<file path="config.mk">
export PLATFORM = ihp-sg13g2
export DESIGN_NAME = mem_access_unit
export DESIGN_NICKNAME = d
export VERILOG_FILES = /design/src/rtl/mem_access_unit.sv
export SDC_FILE = /design/constraint.sdc
export NUM_CORES = 1
export LEC_CHECK = 0
export ABC_AREA = 1
export BUFFER_PORTS_ARGS = -buffer_cell sg13g2_buf_4
export CAP_MARGIN = 20
export CELL_PAD_IN_SITES_DETAIL_PLACEMENT = 0
export CELL_PAD_IN_SITES_GLOBAL_PLACEMENT = 1
export CORE_UTILIZATION = 35
export CTS_BUF_LIST = sg13g2_buf_8 sg13g2_buf_16
export CTS_CLUSTER_SIZE = 7
export DETAILED_ROUTE_END_ITERATION = 7
export PLACE_DENSITY = 0.75
export SYNTH_ARGS = -nofsm -noshare
export SYNTH_HDL_FRONTEND = slang
export SYNTH_SLANG_ARGS = --single-unit
</file>
<file path="constraint.sdc">
create_clock -name CLK -period 1.7 [get_ports CLK]
set_input_delay 0.085 -clock CLK [delete_from_list [all_inputs] [get_ports CLK]]
set_output_delay 0.085 -clock CLK [all_outputs]
set_load 0.02 [all_outputs]
</file>
<file path="src/rtl/mem_access_unit.sv">
// rtl/mem_access_unit.sv - RV32 load/store access unit between the EX/MEM stage and a busywait data memory.
// Validates, latches and issues one memory transfer per request, then formats load data for MEM/WB.
module mem_access_unit (
  input  logic        CLK,
  input  logic        RESET,
  input  logic        IN_MEM_READ,
  input  logic        IN_MEM_WRITE,
  input  logic [2:0]  IN_FUNC3,
  input  logic [31:0] IN_ADDRESS,
  input  logic [31:0] IN_WRITE_DATA,
  output logic [31:0] OUT_DMEM_OUT,
  output logic        BUSYWAIT,
  output logic        OUT_ACCESS_FAULT,
  output logic        MEM_READ,
  output logic        MEM_WRITE,
  output logic [29:0] MEM_ADDRESS,
  output logic [3:0]  MEM_BYTE_EN,
  output logic [31:0] MEM_WRITEDATA,
  input  logic [31:0] MEM_READDATA,
  input  logic        MEM_BUSYWAIT
);

  typedef enum logic [1:0] {
    S_IDLE   = 2'd0,
    S_ACCESS = 2'd1,
    S_DONE   = 2'd2
  } state_t;

  state_t      r_state;
  state_t      w_next_state;

  logic        r_is_load;
  logic [2:0]  r_func3;
  logic [1:0]  r_addr_lo;
  logic        r_mem_read;
  logic        r_mem_write;
  logic [29:0] r_mem_address;
  logic [3:0]  r_byte_en;
  logic [31:0] r_writedata;
  logic [31:0] r_dmem_out;
  logic        r_fault;

  logic        w_req_any;
  logic        w_func3_legal;
  logic        w_misaligned;
  logic        w_valid;
  logic        w_illegal;
  logic        w_accept;
  logic        w_complete;
  logic [3:0]  w_byte_en;
  logic [31:0] w_writedata;
  logic [7:0]  w_lane_byte;
  logic [15:0] w_lane_half;
  logic [31:0] w_load_fmt;

  // Request qualification: one direction only, legal funct3, natural alignment.
  assign w_req_any = IN_MEM_READ | IN_MEM_WRITE;

  always_comb begin
    w_func3_legal = 1'b0;
    if (IN_MEM_READ) begin
      case (IN_FUNC3)
        3'b000, 3'b001, 3'b010, 3'b100, 3'b101: w_func3_legal = 1'b1;
        default:                                 w_func3_legal = 1'b0;
      endcase
    end else begin
      case (IN_FUNC3)
        3'b000, 3'b001, 3'b010: w_func3_legal = 1'b1;
        default:                w_func3_legal = 1'b0;
      endcase
    end
  end

  assign w_misaligned = ((IN_FUNC3[1:0] == 2'b01) && IN_ADDRESS[0]) ||
                        ((IN_FUNC3[1:0] == 2'b10) && (IN_ADDRESS[1:0] != 2'b00));
  assign w_valid      = (IN_MEM_READ ^ IN_MEM_WRITE) && w_func3_legal && !w_misaligned;
  assign w_illegal    = w_req_any && !w_valid;
  assign w_accept     = (r_state == S_IDLE) && w_valid;
  assign w_complete   = (r_state == S_ACCESS) && !MEM_BUSYWAIT;

  always_comb begin
    w_byte_en   = 4'b1111;
    w_writedata = IN_WRITE_DATA;
    if (IN_MEM_WRITE) begin
      case (IN_FUNC3[1:0])
        2'b00: begin
          w_byte_en   = 4'b0001 << IN_ADDRESS[1:0];
          w_writedata = {4{IN_WRITE_DATA[7:0]}};
        end
        2'b01: begin
          w_byte_en   = 4'b0011 << IN_ADDRESS[1:0];
          w_writedata = {2{IN_WRITE_DATA[15:0]}};
        end
        default: begin
          w_byte_en   = 4'b1111;
          w_writedata = IN_WRITE_DATA;
        end
      endcase
    end
  end

  // Load formatting uses the latched offset, never the live pipeline address.
  always_comb begin
    case (r_addr_lo)
      2'b00:   w_lane_byte = MEM_READDATA[7:0];
      2'b01:   w_lane_byte = MEM_READDATA[15:8];
      2'b10:   w_lane_byte = MEM_READDATA[23:16];
      default: w_lane_byte = MEM_READDATA[31:24];
    endcase
    w_lane_half = r_addr_lo[1] ? MEM_READDATA[31:16] : MEM_READDATA[15:0];
    case (r_func3)
      3'b000:  w_load_fmt = {{24{w_lane_byte[7]}}, w_lane_byte};
      3'b001:  w_load_fmt = {{16{w_lane_half[15]}}, w_lane_half};
      3'b100:  w_load_fmt = {24'd0, w_lane_byte};
      3'b101:  w_load_fmt = {16'd0, w_lane_half};
      default: w_load_fmt = MEM_READDATA;
    endcase
  end

  always_ff @(posedge CLK) begin
    if (RESET) begin
      r_state <= S_IDLE;
    end else begin
      r_state <= w_next_state;
    end
  end

  always_comb begin
    w_next_state = r_state;
    case (r_state)
      S_IDLE:   if (w_valid) w_next_state = S_ACCESS;
      S_ACCESS: if (!MEM_BUSYWAIT) w_next_state = S_DONE;
      S_DONE:   w_next_state = S_IDLE;
      default:  w_next_state = S_IDLE;
    endcase
  end

  // The stall is raised in the accepting IDLE cycle so the pipeline freezes immediately.
  always_comb begin
    BUSYWAIT = 1'b0;
    if (!RESET) begin
      case (r_state)
        S_IDLE:   BUSYWAIT = w_valid;
        S_ACCESS: BUSYWAIT = 1'b1;
        default:  BUSYWAIT = 1'b0;
      endcase
    end
  end

  always_ff @(posedge CLK) begin
    if (RESET) begin
      r_is_load     <= 1'b0;
      r_func3       <= 3'b000;
      r_addr_lo     <= 2'b00;
      r_mem_read    <= 1'b0;
      r_mem_write   <= 1'b0;
      r_mem_address <= 30'd0;
      r_byte_en     <= 4'b0000;
      r_writedata   <= 32'd0;
      r_dmem_out    <= 32'd0;
      r_fault       <= 1'b0;
    end else begin
      r_fault <= (r_state == S_IDLE) && w_illegal;
      if (w_accept) begin
        r_is_load     <= IN_MEM_READ;
        r_func3       <= IN_FUNC3;
        r_addr_lo     <= IN_ADDRESS[1:0];
        r_mem_read    <= IN_MEM_READ;
        r_mem_write   <= IN_MEM_WRITE;
        r_mem_address <= IN_ADDRESS[31:2];
        r_byte_en     <= w_byte_en;
        r_writedata   <= w_writedata;
      end else if (w_complete) begin
        r_mem_read  <= 1'b0;
        r_mem_write <= 1'b0;
        if (r_is_load) begin
          r_dmem_out <= w_load_fmt;
        end
      end
    end
  end

  assign OUT_DMEM_OUT     = r_dmem_out;
  assign OUT_ACCESS_FAULT = r_fault;
  assign MEM_READ         = r_mem_read;
  assign MEM_WRITE        = r_mem_write;
  assign MEM_ADDRESS      = r_mem_address;
  assign MEM_BYTE_EN      = r_byte_en;
  assign MEM_WRITEDATA    = r_writedata;

endmodule
</file>
# Word level (Yosys, flattened, before mapping)
# Index checks and enable logic that the tools add are counted.
[totals]
regBits = 109
wordCells = 71
[classes]
n_eq_ne = 14
shifts = 2
n_mux = 18
bitwise = 3
reduce_logical = 23
[ops]
columns = ["cell", "count"]
rows = [
  ["$pmux W32 S4", 1],
  ["$pmux W32 S2", 1],
  ["$mux W32", 1],
  ["$pmux W8 S3", 1],
  ["$mux W16", 1],
  ["$eq A3 B3 Y1 const B", 4],
  ["$logic_and A1 B1 Y1", 8],
  ["$pmux W4 S2", 1],
  ["$mux W1", 7],
  ["$eq A2 B1 Y1 const B", 3],
  ["$eq A3 B1 Y1 const B", 2],
  ["$logic_not A2 Y1", 3],
  ["$logic_not A3 Y1", 2],
  ["$reduce_or A5 Y1", 1],
  ["$eq A2 B2 Y1 const B", 2],
  ["$mux W2", 2],
  ["$mux W4", 1],
  ["$ne A2 B2 Y1 const B", 2],
  ["$pmux W2 S2", 1],
  ["$reduce_bool A2 Y1", 2],
  ["$shl A1 B2 Y4 const A", 1],
  ["$shl A2 B2 Y4 const A", 1],
  ["$eq A3 B2 Y1 const B", 1],
  ["$logic_not A1 Y1", 3],
  ["8 further kinds", 8],
]

# Longest topological paths before layout
# Gate-level depths: netlist of the first run.
[depth]
ltp_word = 9
ltp_mapped = 11
mapped_depth_nobuf = 8

# Worst setup path before layout of the first run
# OpenSTA, ideal clock, no wires.
[synth_timing]
kind = "input port to flip-flop"
from = "in IN_FUNC3[1]"
to = "reg r_state[0]"
t_arrival_ps = 874
required_time_ps = 1582
setup_slack_ps = 708
cell_stages = 9
path_buffers = 3
path_cell_list = "buf_8 nor2_2 nor2b_1 nor2_2 nand4_1 buf_8 buf_16 a21oi_2 nor2b_2"
[synth_between]
elab_chain_cells = 8
elab_cells_between_ends = 20
cone_classes = "eq/ne (7); mux (3); reduce/logical (10)"
[synth_rtl]
columns = ["item", "line", "text"]
rows = [
  ["start: declaration", "8", "input logic [2:0] IN_FUNC3,"],
  ["$eq A3 B1 Y1, or another cell as far along", "62, 67", ""],
  ["$reduce_or A5 Y1 / $reduce_or A3 Y1 (equally long branches)", "62, 67", ""],
  ["$mux W1, on equally long branches", "62, 67", ""],
  ["$mux W1", "61", "if (IN_MEM_READ) begin"],
  ["$logic_and A1 B1 Y1", "76", "assign w_valid = (IN_MEM_READ ^ IN_MEM_WRITE) && w_func3_legal && !w_misaligned;"],
  ["$logic_and A1 B1 Y1 (*)", "76", ""],
  ["$ne A2 B2 Y1 (no line) (*)", "-", ""],
  ["$reduce_and A2 Y1 (no line) (*)", "-", ""],
  ["end signal: assignment", "124", "r_state <= w_next_state;"],
  ["end: declaration", "29", "state_t r_state;"],
]
# Mark *: on every way between the ends. The rest lies on a longest branch, timed or not.
# A chain may end at the register's enable or synchronous reset.

# Worst setup path after layout of the first run
[layout_timing]
from = "in IN_FUNC3[1]"
to = "reg r_writedata[21], in the netlist MEM_WRITEDATA[21]"
[layout_between]
elab_chain_cells = 7
elab_cells_between_ends = 22
cone_classes = "eq/ne (6); mux (5); reduce/logical (11)"
[layout_rtl]
columns = ["item", "line", "text"]
rows = [
  ["$eq A3 B1 Y1, or another cell as far along", "62, 67", ""],
  ["$reduce_or A5 Y1 / $reduce_or A3 Y1 (equally long branches)", "62, 67", ""],
  ["$mux W1, on equally long branches", "62, 67", ""],
  ["$mux W1", "61", ""],
  ["$logic_and A1 B1 Y1 (2 in series)", "76", ""],
  ["$logic_and A1 B1 Y1", "78", "assign w_accept = (r_state == S_IDLE) && w_valid;"],
  ["end signal: assignment", "172", "r_writedata <= w_writedata;"],
  ["end: declaration", "39", "logic [31:0] r_writedata;"],
]
# Several ways; a longest one is shown, not always the timed one.

==> results.py, run 1 <==
metrics = {
    "routing": {
        "wire_per_inst_um": 25.5,
        "routed_via_density": 5.07,
        "route.final.wire_length_um": 28000,
        "routed-via-count": 5556,
        "detailedRoute.firstPassIterationCount": 4,
        "routed-wl-metal4_um": 257,
        "detail_route.iter0.violations": 168,
        "drc": 0,
        "wl_metal2_um": 15400,
        "detail-route-antenna-nets": 0,
        "metal3_wire_length_um": 12400,
    },
    "layout": {
        "drive_gt1_share_pct": 34.4,
        "layout_commonest_cell": "sg13g2_buf_4",
        "area_growth_syn_to_layout_pct": 47.7,
        "antenna_cells": 0,
        "instances_no_fill": 1095,
        "fin_nets": 1198,
        "core_utilization_of_the_finished_layout_pct": 53.0,
        "finish.instance_area_sq_um": 16400,
        "final_cell_mix": "sg13g2_buf_4 (205), sg13g2_dfrbpq_1 (109), sg13g2_tiehi (109)",
        "filler_cell_count": 1757,
    },
    "worst_setup_path": {
        "sort_of_element_at_the_start_of_the_critical_path": "input pin",
        "timing.reg2reg.worst_path_depth": 9,
        "worstPathMaxFanout": 7,
        "critPathSlowestCell": "sg13g2_dlygate4sd3_1",
        "critical_path_required_ps": 1880,
        "cp_cell_sequence": "dlygate4sd3_1 -> buf_4 -> nor2_2 -> nor2b_1 -> nor2_2 -> nand4_1 -> buf_2 -> buf_2 -> buf_1 -> nand2b_1 -> nand2_1 -> a21oi_1 -> dlygate4sd3_1",
        "worst-path-buf-inv": 6,
        "timing.reg2reg.setup_slack_ps": 250,
        "critical_path_data_arrival_time_ps": 1790,
        "timing.setup.critical_path_class": "input pin to flop",
        "worst_r2r_endpoint": "MEM_WRITEDATA[21]",
        "cp_slowest_stage_delay_ps": 380,
        "rr_startpoint": "r_state[1]",
        "endpoint_kind": "flop",
        "critical_path.top_delay_family": "buffers and inverters",
    },
    "global_routing": {
        "grt_start_max_net_pins": 17,
        "first_pass_grt_wire_length_um": 42300,
        "number_of_antenna_violations_at_the_first_check_in_global_routing": 0,
        "first_global_vias": 5995,
        "grt-ovfl-total": 0,
        "gr-usage-all-layers_pct": 8.35,
    },
    "clock_network": {
        "insertion_delay_ps": 310,
        "cts_root_buffer": "sg13g2_buf_8",
        "clock_transition_at_the_registers_of_the_reported_paths_ps": 30,
        "clock_tree_from_tritoncts": "done",
        "cts-buffers-inserted": 17,
        "h_tree_lvl_count": 4,
        "clkSinkCount": 109,
        "cts-root-to-sink-buffers": 2,
    },
    "placement": {
        "dp_cells": 1002,
        "dp.final_hpwl_um": 22400,
        "post_dp_cell_area_sq_um": 14400,
        "place.port_buffers": 205,
        "routabilityCongestion": 0.557,
    },
    "hold_path": {
        "path_class_of_the_lowest_slack_min_delay_path": "input pin to flop",
        "destination_of_the_worst_hold_path": "MEM_WRITEDATA[10]",
        "holdCritStartpoint": "IN_WRITE_DATA[10]",
        "worstHoldPathCells": 3,
    },
    "status": {
        "failed_checks": "max-fanout violations",
        "run_status": "finished, violations left",
    },
    "die": {
        "tap_cells": 0,
        "fp.dieW_um": 213,
        "vertical_die_dimension_um": 213,
        "rows": 46,
        "io-pin-count": 206,
        "core_area_sq_um": 30900,
        "initial_core_util_pct": 35.9,
        "fp.dieArea_sq_um": 45300,
    },
    "pwr": {
        "comb_power_share_pct": 14.4,
        "worst_ir_drop_vdd_v": 0.00776,
        "netSwitchingPower_mw": 1.31,
        "power.clock.fraction_pct": 31.6,
        "design_power_total_mw": 6.85,
        "p_leak_nw": 1030,
        "sw_frac_of_total_pct": 19.2,
        "internal_power_mw": 5.53,
        "share_seq_of_total_power_pct": 54.0,
        "powerDensity_nw_per_um2": 418,
    },
    "yosys": {
        "synthesis.yosys.warnings": 1,
        "syn-mean-instance-area_sq_um": 16.7,
        "syn_inst": 664,
        "yosysUniqueCellTypes": 31,
        "syn_area_sq_um": 11100,
        "synth_top_flop_cell": "sg13g2_dfrbpq_1",
        "yosysSeqAreaShare_pct": 48.2,
        "synth.ff_latch_count": 109,
    },
    "sta": {
        "max_slew_violations": 0,
        "max_freq_mhz": 620,
        "finalHoldViolations": 0,
        "timing.final.setup_violations": 0,
        "fanout_violations": 1,
        "final_min_period_over_clock_period_pct": 94.8,
        "worst-slew-pin-transition_ps": 359,
        "clock-skew-final_ps": 14.4,
        "slew_headroom_pct": 85.7,
        "layout_min_cycle_time_ps": 1610,
    },
    "flow_run": {
        "drv_cap": 0,
    },
}
[cell families after synthesis]
kind of cell    synth area share (%)
xor+xnor                       0.131
compound gates                  15.1
other cells                   0.0655
simple gates                    26.0
flops                           48.2
buf+inv                         10.6
[repair_timing]
item                                    4_1_cts  5_1_grt
endpoints found under the setup margin        0        2
hold endpoints to repair                     67        0
setup buffers                                 0        4
hold buffers                                 69        0
resized for setup                             0        2
[final cells by class]
type / instances / area, sq um / share of cell area [%]
sequential: 109 / 5340 / 32.6
timing repair buffer: 352 / 4690 / 28.6
multi-input combinational: 467 / 4560 / 27.9
tie: 109 / 791 / 4.83
clock buffer: 17 / 749 / 4.58
inverter: 38 / 229 / 1.40
clock inverter: 3 / 16.3 / 0.0997
[synth_stat cells (16+ instances only)]
library cell | n | area share, %
sg13g2_nor3_2 | 31 | 4.6
sg13g2_nand2b_1 | 18 | 1.5
sg13g2_dfrbpq_1 | 109 | 48
sg13g2_o21ai_1 | 55 | 4.5
sg13g2_nor2_2 | 74 | 7.3
sg13g2_a21oi_2 | 16 | 2.1
sg13g2_nand2_2 | 19 | 1.9
sg13g2_a21oi_1 | 78 | 6.4
sg13g2_inv_1 | 34 | 1.7
sg13g2_nor2_1 | 36 | 2.4
sg13g2_nand2_1 | 97 | 6.4
[stage by stage]
step                setup slack [ps]  TNS (ps)  hold WS (ps)
floorplan                        708         0           194
global placement                 394         0           261
detailed placement               345         0           259
CTS                             6.48         0          5.45
global route                   -17.5     -25.0          1.27
finish                          88.2         0          23.4
[tightest hold or removal path: cells and delay by family]
kind,cells,cell delay (ps)
AO/OA/AOI/OAI,2,150
buffers and inverters,1,60
[flip-flops by register name, summed over array words and instances (netlist names)]
signal and flops:
MEM_ADDRESS 30, OUT_ACCESS_FAULT 1, r_addr_lo 2, r_func3 3
MEM_WRITEDATA 32, MEM_BYTE_EN 4, r_is_load 1, MEM_READ 1
OUT_DMEM_OUT 32, MEM_WRITE 1, r_state 2
[routing by layer]
layer,vias to the layer above,GRT usage (%),share of wire [%]
Metal5,-,0,0
Metal4,0,0,0.92
Metal3,47,13.3,44
Metal2,2479,20.9,55
Metal1,3030,-,-
[power by group through the flow]
stage,clock network [mW],logic [mW],registers [mW]
CTS,2.22,0.983,3.70
global route,2.32,1.07,3.70
detailed placement,0,0.876,3.73
finish,2.17,0.984,3.69
floorplan,0,0.497,3.78
global placement,0,0.873,3.73
[how the worst max path moves through the flow]
stage	cells after the start	slack, ps	from	to
floorplan	9	710	IN_FUNC3[1]	r_state[0]
global placement	6	390	r_addr_lo[1]	OUT_DMEM_OUT[20]
detailed placement	11	350	IN_ADDRESS[1]	MEM_ADDRESS[3]
CTS	12	6	IN_ADDRESS[1]	MEM_WRITEDATA[21]
global route	13	-20	IN_FUNC3[1]	BUSYWAIT
finish	13	90	IN_FUNC3[1]	MEM_WRITEDATA[21]
Note: power is estimated with default switching activity, not from simulation.
==> inputs of run 2 (changes only) <==
--- a/config.mk
+++ b/config.mk
@@ -7,13 +7,15 @@
 export LEC_CHECK = 0
 export ABC_AREA = 1
 export BUFFER_PORTS_ARGS = -buffer_cell sg13g2_buf_4
-export CAP_MARGIN = 20
+export CAP_MARGIN = 10
 export CELL_PAD_IN_SITES_DETAIL_PLACEMENT = 0
 export CELL_PAD_IN_SITES_GLOBAL_PLACEMENT = 1
 export CORE_UTILIZATION = 35
 export CTS_BUF_LIST = sg13g2_buf_8 sg13g2_buf_16
 export CTS_CLUSTER_SIZE = 7
 export DETAILED_ROUTE_END_ITERATION = 7
+export GPL_TIMING_DRIVEN = 0
+export HOLD_SLACK_MARGIN = 0.03
 export PLACE_DENSITY = 0.75
 export SYNTH_ARGS = -nofsm -noshare
 export SYNTH_HDL_FRONTEND = slang
==> run 2 against run 1 <==
Net effect:
- the flow still finishes with violations (max-fanout violations)
- clock-buffer cell count unchanged
- non-clock buffer count increased by 33
- via count up 3.4%
- sequential power about the same
==> results.py, run 2 (synthesis gave the netlist of run 1 again) <==
metrics = {
    "sta": {
        "grt_setup_unrepaired": "false",
        "layout_min_cycle_time_ps": 1520,
        "timing.hold.ws_ps": 53.5,
        "max_slew_violations": 0,
        "finalHoldViolations": 0,
        "slew_headroom_pct": 87.6,
        "fanout_violations": 1,
        "timing.final.setup_violations": 0,
        "worst-slew-pin-transition_ps": 311,
        "clock-skew-final_ps": 18.1,
        "max_freq_mhz": 658,
        "final_min_period_over_clock_period_pct": 89.4,
    },
    "worst_setup_path": {
        "endpoint_kind": "flop",
        "cp_cell_sequence": "buf_8 -> buf_1 -> o21ai_1 -> nand2_1 -> nand2_2 -> o21ai_1 -> buf_4 -> buf_8 -> buf_1 -> a21oi_1",
        "rr_startpoint": "r_addr_lo[1]",
        "sort_of_element_at_the_start_of_the_critical_path": "flop",
        "timing.reg2reg.setup_slack_ps": 180,
        "cp_slowest_stage_delay_ps": 200,
        "worst_r2r_endpoint": "OUT_DMEM_OUT[28]",
        "worstPathMaxFanout": 8,
        "critical_path_required_ps": 1880,
        "timing.setup.critical_path_class": "flop to flop",
        "critPathSlowestCell": "sg13g2_buf_1",
        "critical_path_data_arrival_time_ps": 1700,
        "timing.reg2reg.worst_path_depth": 10,
    },
    "layout": {
        "finish.instance_area_sq_um": 17400,
        "drive_gt1_share_pct": 35.8,
        "seqCellArea_sq_um": 5340,
        "antenna_cells": 0,
        "multi_input_comb_area_sq_um": 4560,
        "fin_nets": 1231,
        "core_utilization_of_the_finished_layout_pct": 56.2,
        "filler_cell_count": 1704,
        "final_cell_mix": "sg13g2_buf_4 (207), sg13g2_dfrbpq_1 (109), sg13g2_tiehi (109)",
        "instances_no_fill": 1128,
        "layout_commonest_cell": "sg13g2_buf_4",
        "area_growth_syn_to_layout_pct": 56.6,
    },
    "die": {
        "fp.dieW_um": 213,
        "fp.dieArea_sq_um": 45300,
        "initial_core_util_pct": 35.9,
        "tap_cells": 0,
        "vertical_die_dimension_um": 213,
        "io-pin-count": 206,
        "rows": 46,
        "core_area_sq_um": 30900,
    },
    "hold_path": {
        "worstHoldPathCells": 5,
        "destination_of_the_worst_hold_path": "MEM_WRITEDATA[26]",
        "path_class_of_the_lowest_slack_min_delay_path": "input pin to flop",
        "holdCritStartpoint": "IN_WRITE_DATA[26]",
    },
    "pwr": {
        "share_seq_of_total_power_pct": 52.5,
        "internal_power_mw": 5.66,
        "sw_frac_of_total_pct": 19.5,
        "comb_power_share_pct": 16.5,
        "netSwitchingPower_mw": 1.37,
        "powerDensity_nw_per_um2": 405,
        "p_leak_nw": 999,
        "worst_ir_drop_vdd_v": 0.00632,
        "power.clock.fraction_pct": 31.0,
    },
    "status": {
        "run_status": "finished, violations left",
        "failed_checks": "max-fanout violations",
    },
    "routing": {
        "wire_per_inst_um": 27.6,
        "drc": 0,
        "route.final.wire_length_um": 31100,
        "routed_via_density": 5.09,
        "detail-route-antenna-nets": 0,
        "routed-via-count": 5743,
        "detailedRoute.firstPassIterationCount": 4,
        "detail_route.iter0.violations": 205,
    },
    "global_routing": {
        "first_pass_grt_wire_length_um": 46500,
        "gr-usage-all-layers_pct": 9.28,
        "first_global_vias": 6352,
        "grt_start_max_net_pins": 17,
        "grt-ovfl-total": 0,
        "number_of_antenna_violations_at_the_first_check_in_global_routing": 0,
    },
    "clock_network": {
        "clock_tree_from_tritoncts": "done",
        "cts-buffers-inserted": 17,
        "clkSinkCount": 109,
        "cts_root_buffer": "sg13g2_buf_8",
        "h_tree_lvl_count": 4,
        "cts-root-to-sink-buffers": 2,
        "clock_transition_at_the_registers_of_the_reported_paths_ps": 30,
        "post_cts.repair.setup_buffers": 0,
        "insertion_delay_ps": 310,
    },
    "flow_run": {
        "drv_cap": 0,
    },
    "placement": {
        "dp.final_hpwl_um": 25000,
        "dp_cells": 1019,
        "place.port_buffers": 202,
        "post_dp_cell_area_sq_um": 15100,
        "routabilityCongestion": 0.547,
    },
}
## run 2: cell types whose count changed in the layout (fill, tap and decap cells not counted), sizes merged
cell and change:
buf +13, dlygate4sd3 +20
## run 2: cell type report
class                   instances  share of cell area, %
flip-flops and latches        109                   30.8
clock buffers                  17                   4.32
clock inverters                 3                 0.0941
tie cells                     109                   4.56
inverters                      38                   1.32
multi-input cells             467                   26.3
plain buffers                  49                   5.45
repair buffers                336                   27.2
## run 2: how the worst max path moves through the flow
| stage | endpoint | from | cells after the start |
|---|---|---|---|
| after detailed placement | MEM_WRITEDATA[12] | IN_ADDRESS[1] | 13 |
| after CTS | MEM_WRITEDATA[12] | r_state[0] | 10 |
| after global placement | MEM_WRITEDATA[8] | RESET | 5 |
| after floorplan | r_state[0] | IN_FUNC3[1] | 9 |
| final | OUT_DMEM_OUT[28] | r_addr_lo[1] | 10 |
| after global routing | MEM_WRITEDATA[22] | RESET | 9 |
## run 2: stage by stage
stage          setup slack, ps  TNS (ps)  power, mW
3_3_place_gp               541         0       4.70
3_5_place_dp              -214     -6260       4.75
4_1_cts                   70.8         0       7.09
2_1_floorplan              708         0       4.28
6_report                   180         0       7.03
5_1_grt                   23.6         0       7.29
## run 2: power by group through the flow
stage / Clock (mW) / Sequential [mW] / Combinational [mW]
floorplan: 0 / 3.78 / 0.497
global placement: 0 / 3.72 / 0.984
detailed placement: 0 / 3.72 / 1.02
CTS: 2.25 / 3.69 / 1.16
global route: 2.33 / 3.70 / 1.25
finish: 2.18 / 3.69 / 1.16
## run 2: repair_timing
| action | in CTS | in global routing |
|---|---|---|
| setup endpoints to repair | 40 | 28 |
| hold buffers | 86 | 3 |
| resized for setup | 1 | 5 |
| hold endpoints to repair | 82 | 3 |
## run 2: layer usage
layer   up-vias  share of wire (%)  GRT usage, %  wire (um)
Metal1     3108                  -             -          -
Metal2     2563                 53          22.7      16600
Metal3       72                 45          15.2      14100
Metal4        0                1.6             0        504
Metal5        -                  0             0          0
## run 2: worst max-delay path, delay by kind of cell, from the launching register on
| family | cells | cell delay, ps |
|---|---|---|
| AND/OR/NAND/NOR | 2 | 150 |
| flip-flops | 1 | 190 |
| buffers and inverters | 5 | 670 |
| AO/OA/AOI/OAI | 3 | 370 |
==> inputs of run 3 (changes only) <==
--- a/config.mk
+++ b/config.mk
@@ -10,13 +10,14 @@
 export CAP_MARGIN = 10
 export CELL_PAD_IN_SITES_DETAIL_PLACEMENT = 0
 export CELL_PAD_IN_SITES_GLOBAL_PLACEMENT = 1
-export CORE_UTILIZATION = 35
+export CORE_UTILIZATION = 40
 export CTS_BUF_LIST = sg13g2_buf_8 sg13g2_buf_16
 export CTS_CLUSTER_SIZE = 7
 export DETAILED_ROUTE_END_ITERATION = 7
 export GPL_TIMING_DRIVEN = 0
 export HOLD_SLACK_MARGIN = 0.03
-export PLACE_DENSITY = 0.75
+export PLACE_DENSITY = 0.84
+export SKIP_CTS_REPAIR_TIMING = 1
 export SYNTH_ARGS = -nofsm -noshare
 export SYNTH_HDL_FRONTEND = slang
 export SYNTH_SLANG_ARGS = --single-unit
==> run 3 against run 2 <==
Net effect:
- hold slack worse by 20 ps
- sequential share of layout area up 0.40 points
- the flow still finishes with violations (max-fanout violations)
- clock skew fell by 14 ps
- fmax shrank 5.1%
- flip-flop and latch count stayed put
- setup slack worse by 82 ps
- cell count down 1.2%
- wire length shrank 1.5%
- sequential power barely moved
- first-iteration DRC count increased by 12%
- non-clock buffer count is 13 lower
- via count up 0.71%
==> results.py, run 3 (synthesis gave the netlist of run 1 again) <==
metrics = {
    "sta": {
        "finalHoldViolations": 0,
        "fanout_violations": 1,
        "final.setup.worst_slack_ps": 98.1,
        "grt_setup_unrepaired": "false",
        "max_slew_violations": 0,
        "timing.final.setup_violations": 0,
        "final.setup.tns_ps": 0,
        "worst-slew-pin-transition_ps": 352,
        "clock-skew-final_ps": 4.24,
        "max_freq_mhz": 624,
        "final_min_period_over_clock_period_pct": 94.2,
        "slew_headroom_pct": 85.9,
        "layout_min_cycle_time_ps": 1600,
    },
    "clock_network": {
        "clkSinkCount": 109,
        "clock_transition_at_the_registers_of_the_reported_paths_ps": 30,
        "cts-root-to-sink-buffers": 2,
        "h_tree_lvl_count": 4,
        "insertion_delay_ps": 300,
        "cts-buffers-inserted": 17,
        "cts_root_buffer": "sg13g2_buf_8",
        "clock_tree_from_tritoncts": "done",
    },
    "routing": {
        "routed_via_density": 5.19,
        "detailedRoute.firstPassIterationCount": 4,
        "detail-route-antenna-nets": 0,
        "detail_route.iter0.violations": 229,
        "routed-via-count": 5784,
        "route.final.wire_length_um": 30700,
        "drc": 0,
        "wire_per_inst_um": 27.5,
    },
    "die": {
        "tap_cells": 0,
        "initial_core_util_pct": 41.1,
        "core_area_sq_um": 27000,
        "rows": 43,
        "fp.dieArea_sq_um": 40600,
        "vertical_die_dimension_um": 201,
        "fp.dieW_um": 201,
        "io-pin-count": 206,
    },
    "placement": {
        "routabilityCongestion": 0.545,
        "dp.final_hpwl_um": 24300,
        "place.port_buffers": 202,
        "post-place-ws_ps": -190,
    },
    "global_routing": {
        "first_pass_grt_wire_length_um": 43400,
        "grt_start_max_net_pins": 17,
        "number_of_antenna_violations_at_the_first_check_in_global_routing": 0,
        "first_global_vias": 5975,
        "grt-ovfl-total": 0,
        "gr-usage-all-layers_pct": 9.73,
    },
    "pwr": {
        "share_seq_of_total_power_pct": 52.9,
        "netSwitchingPower_mw": 1.35,
        "p_leak_nw": 763,
        "powerDensity_nw_per_um2": 408,
        "sw_frac_of_total_pct": 19.3,
        "design_power_total_mw": 6.99,
        "worst_ir_drop_vdd_v": 0.0122,
        "internal_power_mw": 5.64,
        "comb_power_share_pct": 16.2,
        "power.clock.fraction_pct": 30.9,
    },
    "worst_setup_path": {
        "rr_startpoint": "r_state[0]",
        "timing.reg2reg.worst_path_depth": 10,
        "cp_cell_sequence": "nor2_1 -> nand4_1 -> buf_8 -> inv_8 -> buf_16 -> buf_2 -> buf_16 -> buf_1 -> nand2_2 -> a21oi_2",
        "critical_path_data_arrival_time_ps": 1770,
        "timing.reg2reg.setup_slack_ps": 100,
        "sort_of_element_at_the_start_of_the_critical_path": "flop",
        "endpoint_kind": "flop",
        "cp_slowest_stage_delay_ps": 260,
        "timing.setup.critical_path_class": "flop to flop",
        "worst_r2r_endpoint": "MEM_WRITEDATA[25]",
        "critical_path_required_ps": 1870,
        "worstPathMaxFanout": 8,
        "timing.critical_path.mode_cell": "sg13g2_buf_16",
        "critPathSlowestCell": "sg13g2_buf_1",
    },
    "layout": {
        "drive_gt1_share_pct": 35.8,
        "fin_nets": 1218,
        "area_growth_syn_to_layout_pct": 54.6,
        "seqCellArea_sq_um": 5340,
        "multi_input_comb_area_sq_um": 4560,
        "antenna_cells": 0,
        "final_cell_mix": "sg13g2_buf_4 (207), sg13g2_dfrbpq_1 (109), sg13g2_tiehi (109)",
        "layout_commonest_cell": "sg13g2_buf_4",
        "filler_cell_count": 1413,
    },
    "flow_run": {
        "drv_cap": 0,
    },
    "status": {
        "failed_checks": "max-fanout violations",
        "run_status": "finished, violations left",
    },
    "hold_path": {
        "destination_of_the_worst_hold_path": "OUT_DMEM_OUT[22]",
        "worstHoldPathCells": 3,
        "path_class_of_the_lowest_slack_min_delay_path": "input pin to flop",
        "holdCritStartpoint": "MEM_READDATA[22]",
    },
}
-- run 3: metal layers --
metal / vias to the layer above / wire (um) / track usage [%]
Metal5: - / 14 / 0
Metal4: 2 / 781 / 0.165
Metal3: 92 / 13700 / 16.1
Metal2: 2617 / 16100 / 23.4
Metal1: 3073 / - / -
-- run 3: metrics by stage --
stage,cells,util [%],area (sq um),hold slack [ps]
final,1115,63.5,17100,33.6
after global routing,1115,63.5,17100,33.1
after CTS,1039,58.9,15900,-61.5
after detailed placement,1019,56.0,15100,262
after global placement,974,54.8,14800,262
after floorplan,772,-,11900,194
-- run 3: final cells by class --
cell class              instances  share of cell area [%]
inverters                      38                    1.33
plain buffers                  49                    5.52
flip-flops and latches        109                    31.2
clock buffers                  17                    4.37
clock inverters                 3                  0.0953
tie cells                     109                    4.62
multi-input cells             467                    26.6
repair buffers                323                    26.3
-- run 3: worst max-delay path: cells and delay by family (launching register included) --
family | cells | cell delay, ps
DFF | 1 | 190
and+or+nand+nor | 3 | 320
AOI/OAI and AO/OA | 1 | 80
buffers and inverters | 6 | 860
-- run 3: power by group through the flow --
stage / clock network [mW] / logic, mW / registers (mW)
after floorplan: 0 / 0.497 / 3.78
after global placement: 0 / 0.975 / 3.72
after detailed placement: 0 / 1.02 / 3.72
after CTS: 2.21 / 1.02 / 3.69
after global routing: 2.29 / 1.23 / 3.70
final: 2.16 / 1.13 / 3.69
-- run 3: how the worst max path moves through the flow --
| stage | to | cells after the start | from | slack [ps] |
|---|---|---|---|---|
| after floorplan | r_state[0] | 9 | IN_FUNC3[1] | 710 |
| after global placement | MEM_WRITEDATA[8] | 5 | RESET | 590 |
| after detailed placement | MEM_WRITEDATA[25] | 13 | IN_ADDRESS[1] | -190 |
| after CTS | MEM_WRITEDATA[25] | 10 | r_state[0] | -130 |
| after global routing | MEM_WRITEDATA[27] | 10 | r_state[1] | 6 |
| final | MEM_WRITEDATA[25] | 10 | r_state[0] | 100 |
